$ cat src/rtl/triangle_pulse_decoder_pkg.sv
// rtl/triangle_pulse_decoder_pkg.sv - shared constants and state types for the pulse decoder
package triangle_pulse_decoder_pkg;

  localparam logic [7:0]  REST_LEVEL = 8'h80;
  localparam int unsigned HMAX_STEPS = 127;

  typedef enum logic [1:0] {
    IDLE,
    RAMP,
    RESYNC
  } trk_state_e;

  // Producer-side dav_/rfd handshake, reusable by any descriptor producer.
  typedef enum logic [1:0] {
    EMPTY,
    OFFER,
    HELD
  } hs_state_e;

  typedef struct packed {
    logic       s;
    logic [6:0] h;
  } pulse_t;

endpackage

$ cat src/rtl/triangle_pulse_decoder_dav_producer.sv
// rtl/triangle_pulse_decoder_dav_producer.sv - one-entry holding register with dav_/rfd producer handshake
module dav_producer
  import triangle_pulse_decoder_pkg::*;
#(
  parameter int W = 8
) (
  input  logic         clock,
  input  logic         reset_,
  input  logic         load,
  input  logic [W-1:0] data,
  input  logic         rfd,
  output logic         dav_,
  output logic [W-1:0] data_q,
  output logic         busy
);

  hs_state_e    state_q, state_d;
  logic         dav_q, dav_d;
  logic [W-1:0] data_d;
  logic         clear;
  logic         accept;

  always_comb begin
    state_d = state_q;
    dav_d   = dav_q;
    data_d  = data_q;
    // A consumer release on this edge frees the entry in time for a same-edge load.
    clear   = (state_q == HELD) && !rfd;
    busy    = (state_q != EMPTY) && !clear;
    accept  = load && !busy;

    case (state_q)
      EMPTY: ;
      OFFER: begin
        if (rfd) begin
          state_d = HELD;
          dav_d   = 1'b0;
        end
      end
      HELD: begin
        if (!rfd) begin
          state_d = EMPTY;
          dav_d   = 1'b1;
        end
      end
      default: begin
        state_d = EMPTY;
        dav_d   = 1'b1;
      end
    endcase

    if (accept) begin
      data_d  = data;
      state_d = OFFER;
    end
  end

  always_ff @(posedge clock) begin
    if (!reset_) begin
      state_q <= EMPTY;
      dav_q   <= 1'b1;
      data_q  <= '0;
    end else begin
      state_q <= state_d;
      dav_q   <= dav_d;
      data_q  <= data_d;
    end
  end

  assign dav_ = dav_q;

endmodule

$ cat src/rtl/triangle_pulse_decoder.sv
// rtl/triangle_pulse_decoder.sv - recovers sign and height of triangular pulses and offers them over dav_/rfd
module triangle_pulse_decoder
  import triangle_pulse_decoder_pkg::*;
#(
  parameter logic [7:0]  REST = REST_LEVEL,
  parameter int unsigned HMAX = HMAX_STEPS
) (
  input  logic       clock,
  input  logic       reset_,
  input  logic [7:0] in,
  output logic       s,
  output logic [6:0] h,
  output logic       dav_,
  input  logic       rfd,
  output logic       err
);

  localparam logic [7:0] HMAX_C = 8'(HMAX);

  trk_state_e state_q, state_d;
  logic       sgn_q, sgn_d;
  logic [6:0] cnt_q, cnt_d;
  logic [7:0] last_q, last_d;
  logic       armed_q, armed_d;
  logic       err_q, err_d;
  logic       step_ok;
  logic       complete;
  logic       malformed;
  logic       busy;
  pulse_t     done_pulse;
  logic [7:0] data_q;

  always_comb begin
    state_d   = state_q;
    sgn_d     = sgn_q;
    cnt_d     = cnt_q;
    armed_d   = armed_q;
    last_d    = in;
    complete  = 1'b0;
    malformed = 1'b0;
    // Steps that would wrap past 00/FF are not steps.
    step_ok   = sgn_q ? ((last_q != 8'h00) && (in == last_q - 8'd1))
                      : ((last_q != 8'hFF) && (in == last_q + 8'd1));

    case (state_q)
      IDLE: begin
        if (in == REST) begin
          armed_d = 1'b1;
        end else if (!armed_q) begin
          state_d = IDLE;
        end else if (in == REST + 8'd1) begin
          state_d = RAMP;
          sgn_d   = 1'b0;
          cnt_d   = 7'd1;
        end else if (in == REST - 8'd1) begin
          state_d = RAMP;
          sgn_d   = 1'b1;
          cnt_d   = 7'd1;
        end else begin
          malformed = 1'b1;
          state_d   = RESYNC;
        end
      end
      RAMP: begin
        if (in == REST) begin
          complete = 1'b1;
          state_d  = IDLE;
        end else if (step_ok && ({1'b0, cnt_q} < HMAX_C)) begin
          cnt_d = cnt_q + 7'd1;
        end else begin
          malformed = 1'b1;
          state_d   = RESYNC;
        end
      end
      RESYNC: begin
        if (in == REST) begin
          state_d = IDLE;
        end
      end
      default: state_d = IDLE;
    endcase

    err_d = malformed || (complete && busy);
  end

  always_ff @(posedge clock) begin
    if (!reset_) begin
      state_q <= IDLE;
      sgn_q   <= 1'b0;
      cnt_q   <= '0;
      last_q  <= REST;
      armed_q <= 1'b0;
      err_q   <= 1'b0;
    end else begin
      state_q <= state_d;
      sgn_q   <= sgn_d;
      cnt_q   <= cnt_d;
      last_q  <= last_d;
      armed_q <= armed_d;
      err_q   <= err_d;
    end
  end

  assign done_pulse = '{s: sgn_q, h: cnt_q};

  dav_producer #(
    .W(8)
  ) u_producer (
    .clock (clock),
    .reset_(reset_),
    .load  (complete),
    .data  (done_pulse),
    .rfd   (rfd),
    .dav_  (dav_),
    .data_q(data_q),
    .busy  (busy)
  );

  assign s   = data_q[7];
  assign h   = data_q[6:0];
  assign err = err_q;

endmodule

$ cat config.mk
export PLATFORM = asap7
export DESIGN_NAME = triangle_pulse_decoder
export DESIGN_NICKNAME = d
export VERILOG_FILES = /design/src/rtl/triangle_pulse_decoder_pkg.sv /design/src/rtl/triangle_pulse_decoder_dav_producer.sv /design/src/rtl/triangle_pulse_decoder.sv
export SDC_FILE = /design/constraint.sdc
export NUM_CORES = 1
export LEC_CHECK = 0
export BUFFER_PORTS_ARGS = -buffer_cell BUFx2_ASAP7_75t_R
export CORE_MARGIN = 1
export CORE_UTILIZATION = 64
export CORNER = BC
export CTS_CLUSTER_SIZE = 8
export DETAILED_ROUTE_END_ITERATION = 8
export GPL_TIMING_DRIVEN = 0
export PLACE_DENSITY = 0.87
export SETUP_SLACK_MARGIN = 2.0
export SYNTH_ARGS = -nofsm -noshare
export SYNTH_HDL_FRONTEND = slang
export SYNTH_SLANG_ARGS = --single-unit
$ cat constraint.sdc
# times in ps, capacitances in fF
create_clock -name clock -period 500 [get_ports clock]
set_input_delay 100 -clock clock [delete_from_list [all_inputs] [get_ports clock]]
set_output_delay 100 -clock clock [all_outputs]
set_load 1 [all_outputs]
Word-level counts from Yosys, hierarchy flattened
Cells that the tools add are included.
{ "word_totals": {"regBits": 31, "latch_bits": 0, "ramBits": 0, "mem_bits_ro": 0, "input_bits": 11, "word_cells": 97, "memories": 0} }
{ "op_classes": {"addsub": 3, "n_mul": 0, "div_mod_pow": 0, "n_lt_le_gt_ge": 1, "eq_ne": 22, "shift": 0, "mux": 34, "n_bitwise": 3, "n_reduce_logical": 24} }
{ "ops": {"columns": ["operator", "n"], "rows": [
  ["two-way mux 7 bit", 6],
  ["two-way mux 2 bit", 9],
  ["equality test 8 bit", 2],
  ["equality test 8 bit, second input constant", 2],
  ["two-way mux 1 bit", 14],
  ["!= test 2 bit, second input constant", 7],
  ["case mux 7 bit (2 select lines)", 1],
  ["case mux 2 bit (3 select lines)", 2],
  ["AND reduction 3 bit", 3],
  ["adder 8 x 1 -> 8 bit, second input constant", 1],
  ["equality test 8 x 7 -> 1 bit, second input constant", 1],
  ["!= test 8 bit, second input constant", 1],
  ["nonzero test 8 bit", 1],
  ["subtractor 8 x 1 -> 8 bit, second input constant", 1],
  ["adder 7 x 1 -> 7 bit, second input constant", 1],
  ["logical AND 1 bit", 7],
  ["less-than comparator 7 bit, second input constant", 1],
  ["!= test 3 x 2 -> 1 bit, second input constant", 2],
  ["!= test 3 bit, second input constant", 2],
  ["AND reduction 6 bit", 1],
  ["nonzero test 2 bit", 3],
  ["equality test 2 x 1 -> 1 bit, second input constant", 2],
  ["equality test 2 bit, second input constant", 2],
  ["zero test 2 bit", 2],
  ["other kinds (9)", 13]
]} }

Depth between registers and ports, before layout
Gate-level depths: netlist (run 1).
{ "logic_depth": {"word_depth": 9, "depth_mapped": 9} }

Hierarchy
Synthesis (run 1) repeated with hierarchy kept, for this count alone.
{ "hier_totals": {"hier_cells": 242, "area_unflattened_um2": 31.128} }
{ "by_module_without_submodules": {"columns": ["module", "n_inst", "cells_per_inst", "area_each_um2", "seq_area_each_um2"], "rows": [
  ["triangle_pulse_decoder", 1, 189, 23.138, 5.832],
  ["dav_producer", 1, 53, 7.990, 3.208]
]} }

Least setup slack after synthesis (run 1)
OpenSTA, ideal clock, no wires.
{ "synth_path": {"path_kind": "input port to flip-flop", "start": "input port in[4]", "end": "register cnt_q[3]", "setup_time_ps": 10.1, "t_arrival_ps": 272.5, "required_time_ps": 489.9, "setup_slack_ps": 217.4, "cell_stages": 7, "path_cell_list": "OR4x1 OR4x1 OR2x2 AND2x2 AND5x1 AO32x1 OA211x2"} }
{ "synth_between": {"elab_chain_cells": 6, "elab_cells_between_ends": 18, "cone_classes": "9 x eq/ne; 5 x mux; 4 x reduce/logical"} }
{ "synth_rtl": {"columns": ["item", "line", "text"], "rows": [
  ["from (decl)", "triangle_pulse_decoder.sv:10", "input logic [7:0] in,"],
  ["equality test 8 bit (on tied branches)", "triangle_pulse_decoder.sv:43, triangle_pulse_decoder.sv:42", null],
  ["logical AND 1 bit (on tied branches)", "triangle_pulse_decoder.sv:43, triangle_pulse_decoder.sv:42", null],
  ["two-way mux 1 bit", "triangle_pulse_decoder.sv:42", "step_ok = sgn_q ? ((last_q != 8'h00) && (in == last_q - 8'd1))"],
  ["logical AND 1 bit", "triangle_pulse_decoder.sv:68", "end else if (step_ok && ({1'b0, cnt_q} < HMAX_C)) begin"],
  ["!= test 2 bit (no line)", null, null],
  ["AND reduction 6 bit (no line)", null, null],
  ["to (signal assigned)", "triangle_pulse_decoder.sv:97", "cnt_q <= cnt_d;"],
  ["to (decl)", "triangle_pulse_decoder.sv:22", "logic [6:0] cnt_q, cnt_d;"]
]} }
Several ways; a longest one is shown, not always the timed one. The select of a mux whose other input is x is not followed.
A chain may end at the register's enable or synchronous reset.

Worst setup path in the final report (run 1)
{ "layout_path": {"start": "input port in[1]", "end": "register cnt_q[3]"} }
Same word-level chain as after synthesis.

==> flow_summary.json, run 1 <==
{
  "synth.avg_cell_area_um2": 0.124,
  "synth_area_um2": 29.0,
  "swShare_pct": 26.4,
  "clock_sink_count": 31,
  "ys_types": 36,
  "layout.area.seq_um2": 9.04,
  "yosysTopAreaCell": "DFFHQNx1_ASAP7_75t_R",
  "timing.critical_path.buf_inv": 1,
  "switchingPower_uw": 51.6,
  "ys_seq_elements": 31,
  "irDropWorstVdd_mv": 1.26,
  "post_cts.repair.setup_buffers": 0,
  "max_slew.worst_pin.slew_ps": 46.3,
  "wire_length_of_the_first_global_routing_pass_um": 870,
  "timing.max_cap.violations": 0,
  "timing.final.setup_violations": 0,
  "viasPerCell": 6.94,
  "ordered_cell_list_for_the_critical_path": "BUFx2, OR4x1, OR4x1, OR2x2, AND2x2, AND5x1, AO32x1, OA211x2",
  "detail_routed_net_length_per_standard_cell_um": 1.65,
  "clock_power_share_pct": 35.0,
  "power.internal_uw": 144,
  "synth_top_cells_by_area": "DFFHQNx1_ASAP7_75t_R, OA211x2_ASAP7_75t_R, AND2x2_ASAP7_75t_R",
  "tritoncts_clock_tree": "built",
  "post_cts_resize_count": 0,
  "ys_async_sr_fraction_pct": 0,
  "most_instantiated_flip_flop_cell_in_the_synthesis_netlist": "DFFHQNx1_ASAP7_75t_R",
  "synth_seq_area_share_pct": 31.1,
  "worst_hold_slack_ps": 49.2,
  "leakagePower_nw": 23.0,
  "fill_cells": 253,
  "diodes": 0,
  "grt_start_max_net_pins": 11,
  "design.final.nets": 271,
  "yosysWarnings": 1,
  "floorplan.core_area_um2": 43.4,
  "origin_of_the_worst_setup_path": "in[1]",
  "mappedNetlistNets": 245,
  "post_route_cells_drive_above_1_share_pct": 41.8,
  "initial_utilization_pct": 66.9,
  "max_clock_skew_ps": 3.62,
  "fin_tns_setup_ps": 0,
  "finalNonFillerCells": 309,
  "synth_most_common_cell": "INVx1_ASAP7_75t_R",
  "numPlacedInstances": 301,
  "slew_viol_final": 0,
  "timing.critical_path.mode_cell": "OR4x1_ASAP7_75t_R",
  "power.share.combinational_pct": 16.4,
  "wl_m3_um": 249,
  "synthTopCellsByCount": "INVx1_ASAP7_75t_R, DFFHQNx1_ASAP7_75t_R, OA211x2_ASAP7_75t_R, AND2x2_ASAP7_75t_R, AND3x1_ASAP7_75t_R",
  "grt_pass1_vias": 1998,
  "worstSkewPairLatency_ps": 39,
  "area_of_all_placed_cells_without_fillers_um2": 32.6,
  "start_kind": "primary input",
  "globalRouteTotalUtil_pct": 8.76,
  "worst-setup-path-type": "in -> reg",
  "cts_buffers": 5,
  "placement.cell_area_um2": 31.8,
  "post-route-min-period_ps": 266,
  "drt_first_pass_iters": 4,
  "fp.dieH_um": 8.74,
  "remaining_drc_errors": 0,
  "m4RoutedLength_um": 44,
  "route.layer.m2.wl_um": 200,
  "cp_top_family": "simple AND/OR/NAND/NOR gates",
  "boundaryPins": 21,
  "yosys.area.top_type_share_pct": 31.1,
  "global_placement_routability_congestion": 0.513,
  "cts.reportedPaths.clkPinSlew_ps": 25,
  "r2r-start": "cnt_q[2]",
  "clock_tree.root_cell": "BUFx2_ASAP7_75t_R",
  "grtUsagem4_pct": 2.73,
  "reg2reg_to": "cnt_q[6]",
  "critPathArrivalTime_ps": 304,
  "worstPathMaxFanout": 8,
  "syn_inst": 234,
  "port_buffers": 19,
  "rsz_0062_raised_after_global_routing": "no",
  "cts_max_level": 2,
  "first_iter_violations": 42,
  "globalRoute.totalOverflow": 0,
  "min_period_over_period_pct": 53.3,
  "critPathRequiredTime_ps": 538,
  "status": "finished clean",
  "overall_via_count_from_detail_route": 2145,
  "crit_cells": 8,
  "pwr_density_cell_nw_per_um2": 5990,
  "timing.slew.headroom_pct": 85.5,
  "final_hold_violation_count": 0,
  "cp_slowest_stage_delay_ps": 37,
  "wirelength_routed_um": 509,
  "die_area_um2": 76.3,
  "area_delta_synth_final_pct": 12.3,
  "die_w_um": 8.74,
  "endpoint_kind": "register",
  "holdCritPathClass": "reg -> reg",
  "cp-endpoint": "cnt_q[3]",
  "multi_input_area_um2": 17.4,
  "slowest_stage": "OR4x1_ASAP7_75t_R",
  "worst_r2r_path_depth": 7,
  "global_route_track_usage_on_m2_pct": 20.0,
  "highest_clock_rate_ghz": 3.75,
  "top_usage_layer": "M2",
  "grt.m3_usage_pct": 17.1,
  "buffer_levels_on_the_longest_clock_path": 2,
  "p_seq_share_pct": 48.6,
  "route.antenna.remaining_nets": 0,
  "cts-hold-fix-buffers": 0,
  "row_count": 24,
  "ff2ff_setup_slack_ps": 250,
  "dp_hpwl_um": 388
}
[flip-flops by register name (all words and copies together), names as in the netlist]
| name | cells |
|---|---|
| last_q | 8 |
| cnt_q | 7 |
| u_producer.state_q | 2 |
| u_producer.dav_ | 1 |
| err | 1 |
| armed_q | 1 |
| sgn_q | 1 |
| u_producer.data_q | 8 |
| state_q | 2 |
[metal layers]
| metal | vias up | part of all wire (%) |
|---|---|---|
| M1 | 876 | - |
| M2 | 1145 | 39 |
| M3 | 103 | 49 |
| M4 | 21 | 8.6 |
| M5 | 0 | 2.8 |
| M6 | 0 | 0 |
| M7 | - | 0 |
[power by group through the flow]
stage	registers [mW]	clock network (mW)	logic, mW
after global placement	0.0987	0	0.0314
after CTS	0.0950	0.0684	0.0319
after detailed placement	0.0988	0	0.0318
after global routing	0.0951	0.0704	0.0331
after floorplan	0.0986	0	0.0264
final	0.0950	0.0684	0.0320
[how the worst min path moves through the flow]
stage / startpoint / to / cells after the start
after floorplan: cnt_q[0] / cnt_q[0] / 2
after global placement: cnt_q[0] / cnt_q[0] / 2
after detailed placement: cnt_q[0] / cnt_q[0] / 2
after CTS: cnt_q[0] / cnt_q[0] / 2
after global routing: cnt_q[0] / cnt_q[0] / 2
final: cnt_q[0] / cnt_q[0] / 2
[placed cells by master (no fill, tap or decap), types with 6 or more instances in the layout]
master                instances
NAND2x1_ASAP7_75t_R          14
INVx1_ASAP7_75t_R            32
AND2x2_ASAP7_75t_R           16
AND3x1_ASAP7_75t_R           16
OA211x2_ASAP7_75t_R          17
XOR2x2_ASAP7_75t_R            7
BUFx2_ASAP7_75t_R            31
OA21x2_ASAP7_75t_R            9
XNOR2x2_ASAP7_75t_R           8
DFFHQNx1_ASAP7_75t_R         31
AO21x1_ASAP7_75t_R           13
AND4x1_ASAP7_75t_R            7
NOR2x1_ASAP7_75t_R            6
AO32x1_ASAP7_75t_R            8
[worst register-to-register path, stage by stage, from the launching register on]
cell	delay, ps
DFFHQNx1_ASAP7_75t_R	55
OR5x1_ASAP7_75t_R	42
OR3x1_ASAP7_75t_R	27
AND2x2_ASAP7_75t_R	19
OA21x2_ASAP7_75t_R	13
AO222x2_ASAP7_75t_R	36
NAND2x1_ASAP7_75t_R	23
OA211x2_ASAP7_75t_R	26
[cells by family after synthesis]
logic type / after synthesis / synth area share [%]
compound gates: 56 / 21.5
xor+xnor: 17 / 9.49
buf+inv: 44 / 8.89
flops: 31 / 31.1
simple gates: 86 / 29.0
[metrics by stage]
stage	setup slack, ps	utilization, %	power [mW]
5_1_grt	231	75.2	0.199
3_3_place_gp	190	73.4	0.130
4_1_cts	235	75.2	0.195
2_1_floorplan	217	-	0.125
6_report	234	75.2	0.195
3_5_place_dp	188	73.4	0.131
[cell type report]
type	count	area share, %
Buffer	12	3.62
Clock inverter	1	0.224
Sequential cell	31	27.7
Timing Repair Buffer	19	4.25
Tap cell	48	4.29
Multi-Input combinational cell	159	53.4
Inverter	32	4.29
Clock buffer	7	2.19
Power figures use the tool's default switching activity.
==> run 2, diff against run 1 <==
CORE_UTILIZATION = 59   (was 64)
PLACE_DENSITY = 0.81   (was 0.87)
clock period = 260 ps   (was 500 ps; I/O delays follow)
==> run 2 against run 1 <==
Effect of this change: cell count up 0.65%; non-clock buffer count unchanged; critical path type is now reg -> reg; via count is 0.19% higher; sequential share of layout area is essentially flat; register-to-register slack worse by 240 ps; power rose by 92%; largest power group unchanged; worst hold slack got worse by 25 ps.
==> flow_summary.json, run 2 (synthesis results as in run 1) <==
{
  "status": "finished clean",
  "grt_start_max_net_pins": 11,
  "endpoint_kind": "register",
  "wire_length_of_the_first_global_routing_pass_um": 837,
  "mostFrequentLayoutCells": "INVx1_ASAP7_75t_R, BUFx2_ASAP7_75t_R, DFFHQNx1_ASAP7_75t_R, OA211x2_ASAP7_75t_R",
  "drt_first_pass_iters": 3,
  "beginning_of_the_worst_hold_path": "rfd",
  "swShare_pct": 26.1,
  "cts_buffers": 5,
  "boundaryPins": 21,
  "first_iter_violations": 71,
  "critPathArrivalTime_ps": 279,
  "fp.dieH_um": 9.02,
  "start_kind": "register",
  "row_count": 25,
  "wirelength_routed_um": 494,
  "grt_pass1_vias": 2006,
  "post-route-min-period_ps": 248,
  "cts-hold-fix-buffers": 0,
  "post_cts_resize_count": 0,
  "setup_slack_after_placement_ps": -3.72,
  "overall_via_count_from_detail_route": 2149,
  "origin_of_the_worst_setup_path": "cnt_q[2]",
  "finalNonFillerCells": 311,
  "holdCritPathClass": "in -> reg",
  "dp_hpwl_um": 363,
  "fill_cells": 256,
  "p_seq_share_pct": 48.8,
  "most_common_library_cell_in_the_layout_ignoring_fill_and_taps": "INVx1_ASAP7_75t_R",
  "critPathRequiredTime_ps": 291,
  "post_route_cells_drive_above_1_share_pct": 41.8,
  "floorplan.core_area_um2": 47.0,
  "viasPerCell": 6.91,
  "final_hold_violation_count": 0,
  "route.antenna.remaining_nets": 0,
  "globalRoute.totalOverflow": 0,
  "global_placement_routability_congestion": 0.507,
  "area_delta_synth_final_pct": 12.5,
  "tritoncts_clock_tree": "built",
  "globalRouteTotalUtil_pct": 8.07,
  "max_clock_skew_ps": 3.45,
  "highest_clock_rate_ghz": 4.03,
  "worstPathMaxFanout": 6,
  "worst-setup-path-type": "reg -> reg",
  "buffer_levels_on_the_longest_clock_path": 2,
  "post_cts.repair.setup_buffers": 0,
  "detail_routed_net_length_per_standard_cell_um": 1.59,
  "min_period_over_period_pct": 95.6,
  "post-route-worst-setup-slack_ps": 11.6,
  "clock_power_share_pct": 34.8,
  "diodes": 0,
  "irDropWorstVdd_mv": 2.68,
  "die_area_um2": 81.3,
  "design.final.nets": 271,
  "slew_viol_final": 0,
  "clock_tree.root_cell": "BUFx2_ASAP7_75t_R",
  "port_buffers": 19,
  "r2r-start": "cnt_q[2]",
  "die_w_um": 9.02,
  "rsz_0062_raised_after_global_routing": "no",
  "max_slew.worst_pin.slew_ps": 46.6,
  "remaining_drc_errors": 0,
  "timing.max_cap.violations": 0,
  "power.internal_uw": 276,
  "leakagePower_nw": 23.0,
  "switchingPower_uw": 97.7,
  "timing.final.setup_violations": 0,
  "initial_utilization_pct": 61.8,
  "timing.slew.headroom_pct": 85.4,
  "cts.reportedPaths.clkPinSlew_ps": 24,
  "power.share.combinational_pct": 16.3,
  "clock_sink_count": 31,
  "largestRegisters": "last_q x8, u_producer.data_q x8, cnt_q x7",
  "cts_max_level": 2,
  "numPlacedInstances": 303,
  "worstSkewPairLatency_ps": 38,
  "pwr_density_cell_nw_per_um2": 11500
}
## run 2: cell counts in the layout (fill, tap and decap cells not counted)
Identical to the previous run, type by type.
## run 2: layer usage
layer,up-vias,global-route usage [%],routed length [um]
M1,874,-,-
M2,1139,19.3,207
M3,119,14.8,220
M4,17,2.66,49
M5,0,2.67,16
M6,0,0,0
M7,-,0,0
## run 2: per-stage QoR
| step | hold slack, ps | area (um^2) | total power [mW] | TNS [ps] | util, % |
|---|---|---|---|---|---|
| floorplan | 45.9 | 29.0 | 0.240 | 0 | - |
| global placement | 47.4 | 31.9 | 0.250 | -3.07 | 67.8 |
| detailed placement | 47.6 | 31.9 | 0.251 | -3.72 | 67.8 |
| CTS | 23.6 | 32.7 | 0.375 | 0 | 69.5 |
| global route | 23.3 | 32.7 | 0.382 | 0 | 69.5 |
| finish | 24.0 | 32.7 | 0.374 | 0 | 69.5 |
## run 2: worst max-delay path, stage by stage, from the launching register on
cell and delay (ps):
DFFHQNx1_ASAP7_75t_R 55, OR5x1_ASAP7_75t_R 41, OR3x1_ASAP7_75t_R 27, AND2x2_ASAP7_75t_R 19, OA21x2_ASAP7_75t_R 13, AO222x2_ASAP7_75t_R 36
NAND2x1_ASAP7_75t_R 23, OA211x2_ASAP7_75t_R 26
## run 2: layout make-up
class | count | area (um^2) | share of cell area (%)
sequential | 31 | 9.04 | 27.7
clock inverter | 1 | 0.0729 | 0.223
multi-input combinational | 159 | 17.4 | 53.3
buffer | 12 | 1.18 | 3.61
clock buffer | 7 | 0.714 | 2.19
inverter | 32 | 1.40 | 4.28
tap | 50 | 1.46 | 4.46
timing repair buffer | 19 | 1.39 | 4.24
## run 2: final timing paths
path	slack, ps	cells after the start	to
max reg2reg	12	7	cnt_q[3]
max	12	7	cnt_q[3]
min reg2reg	48	2	cnt_q[0]
min	24	2	u_producer.state_q[1]
## run 2: power groups by stage
stage | Combinational (mW) | Clock [mW] | Sequential, mW
finish | 0.0611 | 0.130 | 0.183
global route | 0.0635 | 0.135 | 0.183
CTS | 0.0609 | 0.131 | 0.183
detailed placement | 0.0607 | 0 | 0.190
global placement | 0.0604 | 0 | 0.190
floorplan | 0.0507 | 0 | 0.190
==> run 3, diff against run 2 <==
REMOVE_ABC_BUFFERS = 1   (was not set)
==> run 3 against run 2 <==
Effect of this change: sequential share of layout area rose by 0.96 points; cell area fell by 2.9%; sequential power barely moved; critical path type unchanged; global-route usage fell by 0.54 points; sequential cell count did not move.
==> flow_summary.json, run 3 (synthesis results as in run 1) <==
{
  "largestRegisters": "last_q x8, u_producer.data_q x8, cnt_q x7",
  "remaining_drc_errors": 0,
  "critPathArrivalTime_ps": 279,
  "leakagePower_nw": 21.9,
  "area_delta_synth_final_pct": 9.24,
  "area_of_all_placed_cells_without_fillers_um2": 31.7,
  "worstPathMaxFanout": 7,
  "die_area_um2": 81.3,
  "max_slew.worst_pin.slew_ps": 79.5,
  "critPathRequiredTime_ps": 289,
  "slew_viol_final": 0,
  "irDropWorstVdd_mv": 2.51,
  "max_clock_skew_ps": 3.34,
  "post-route-min-period_ps": 249,
  "most_common_library_cell_in_the_layout_ignoring_fill_and_taps": "INVx1_ASAP7_75t_R",
  "clock_tree.root_cell": "BUFx2_ASAP7_75t_R",
  "grt.m3_usage_pct": 15.7,
  "die_w_um": 9.02,
  "worstSkewPairLatency_ps": 37,
  "global_placement_routability_congestion": 0.499,
  "clock_sink_count": 31,
  "mostFrequentLayoutCells": "INVx1_ASAP7_75t_R, DFFHQNx1_ASAP7_75t_R, BUFx2_ASAP7_75t_R, OA211x2_ASAP7_75t_R",
  "worst_hold_slack_ps": 26.0,
  "drt_first_pass_iters": 3,
  "tritoncts_clock_tree": "built",
  "buffer_levels_on_the_longest_clock_path": 2,
  "top_usage_layer": "M3",
  "post_route_cells_drive_above_1_share_pct": 41.0,
  "dp_hpwl_um": 329,
  "min_period_over_period_pct": 96.0,
  "fin_tns_setup_ps": 0,
  "boundaryPins": 21,
  "grt_pass1_vias": 1914,
  "worst-setup-path-type": "reg -> reg",
  "final_hold_violation_count": 0,
  "pwr_density_cell_nw_per_um2": 11500,
  "route.antenna.remaining_nets": 0,
  "grtUsagem4_pct": 3.13,
  "cts.reportedPaths.clkPinSlew_ps": 22,
  "rsz_0062_raised_after_global_routing": "no",
  "wirelength_routed_um": 455,
  "fp.dieH_um": 9.02,
  "global_route_track_usage_on_m2_pct": 15.4,
  "first_iter_violations": 31,
  "globalRoute.totalOverflow": 0,
  "row_count": 25,
  "detail_routed_net_length_per_standard_cell_um": 1.51,
  "post-route-util_pct": 67.5,
  "timing.max_cap.violations": 0,
  "globalRouteTotalUtil_pct": 7.53,
  "cts_max_level": 2,
  "status": "finished clean",
  "placement.cell_area_um2": 30.8,
  "cts_buffers": 5,
  "highest_clock_rate_ghz": 4.01,
  "viasPerCell": 6.93,
  "diodes": 0,
  "port_buffers": 20,
  "floorplan.core_area_um2": 47.0,
  "holdCritPathClass": "in -> reg",
  "timing.slew.headroom_pct": 75.2,
  "overall_via_count_from_detail_route": 2086,
  "grt_start_max_net_pins": 34,
  "start_kind": "register",
  "initial_utilization_pct": 61.8,
  "endpoint_kind": "register",
  "wire_length_of_the_first_global_routing_pass_um": 779,
  "design.final.nets": 262,
  "timing.final.setup_violations": 0
}
-- run 3: changes by cell type in the layout (fill, tap and decap cells not counted) --
cell	change
AO32x1_ASAP7_75t_R	-1
AO32x2_ASAP7_75t_R	+1
BUFx2_ASAP7_75t_R	-6
BUFx3_ASAP7_75t_R	+1
BUFx6f_ASAP7_75t_R	-4
DFFHQNx1_ASAP7_75t_R	-3
DFFHQNx2_ASAP7_75t_R	+3
INVx3_ASAP7_75t_R	-1
-- run 3: layout make-up --
class | instances | area (um^2)
multi-input combinational | 159 | 17.4
fill | 294 | 15.3
sequential | 31 | 9.08
timing repair buffer | 22 | 1.63
tap | 50 | 1.46
inverter | 32 | 1.40
clock buffer | 7 | 0.714
-- run 3: worst max-delay path: stages (launching register included) --
cell                  delay (ps)
DFFHQNx1_ASAP7_75t_R          56
OR5x1_ASAP7_75t_R             40
OR3x1_ASAP7_75t_R             27
AND2x2_ASAP7_75t_R            19
OA21x2_ASAP7_75t_R            13
AO222x2_ASAP7_75t_R           36
NAND2x1_ASAP7_75t_R           23
OA211x2_ASAP7_75t_R           26
-- run 3: routing by layer --
layer	wire, um	vias up
M1	-	853
M2	169	1116
M3	233	101
M4	37	16
M5	14	0
M6	0	0
M7	0	-
-- run 3: stage by stage --
stage | setup slack (ps) | power [mW] | std cells
finish | 10.5 | 0.364 | 301
global route | 5.56 | 0.373 | 301
CTS | 2.21 | 0.364 | 301
detailed placement | -15.0 | 0.247 | 292
global placement | -14.1 | 0.246 | 292
floorplan | -1.22 | 0.234 | 222
-- run 3: report_power, final --
group,total (mW),internal [mW],switching [mW]
logic,0.0563,0.0314,0.0249
clock network,0.123,0.0610,0.0623
registers,0.185,0.180,0.00461
-- run 3: timing repair --
| item | 4_1_cts | 5_1_grt |
|---|---|---|
| setup endpoints to repair | 5 | 4 |
| cloned | 0 | 0 |
| setup buffers | 2 | 0 |
| resized for setup | 2 | 2 |
| endpoints found under the hold margin | 0 | 0 |
| hold buffers | 0 | 0 |
-- run 3: final timing paths --
| kind | startpoint | to | slack [ps] | cells after the start |
|---|---|---|---|---|
| setup / recovery | cnt_q[0] | cnt_q[5] | 11 | 7 |
| hold / removal | rfd | u_producer.state_q[1] | 26 | 2 |
| setup reg to reg | cnt_q[0] | cnt_q[5] | 11 | 7 |
| hold reg to reg | cnt_q[0] | cnt_q[0] | 50 | 1 |
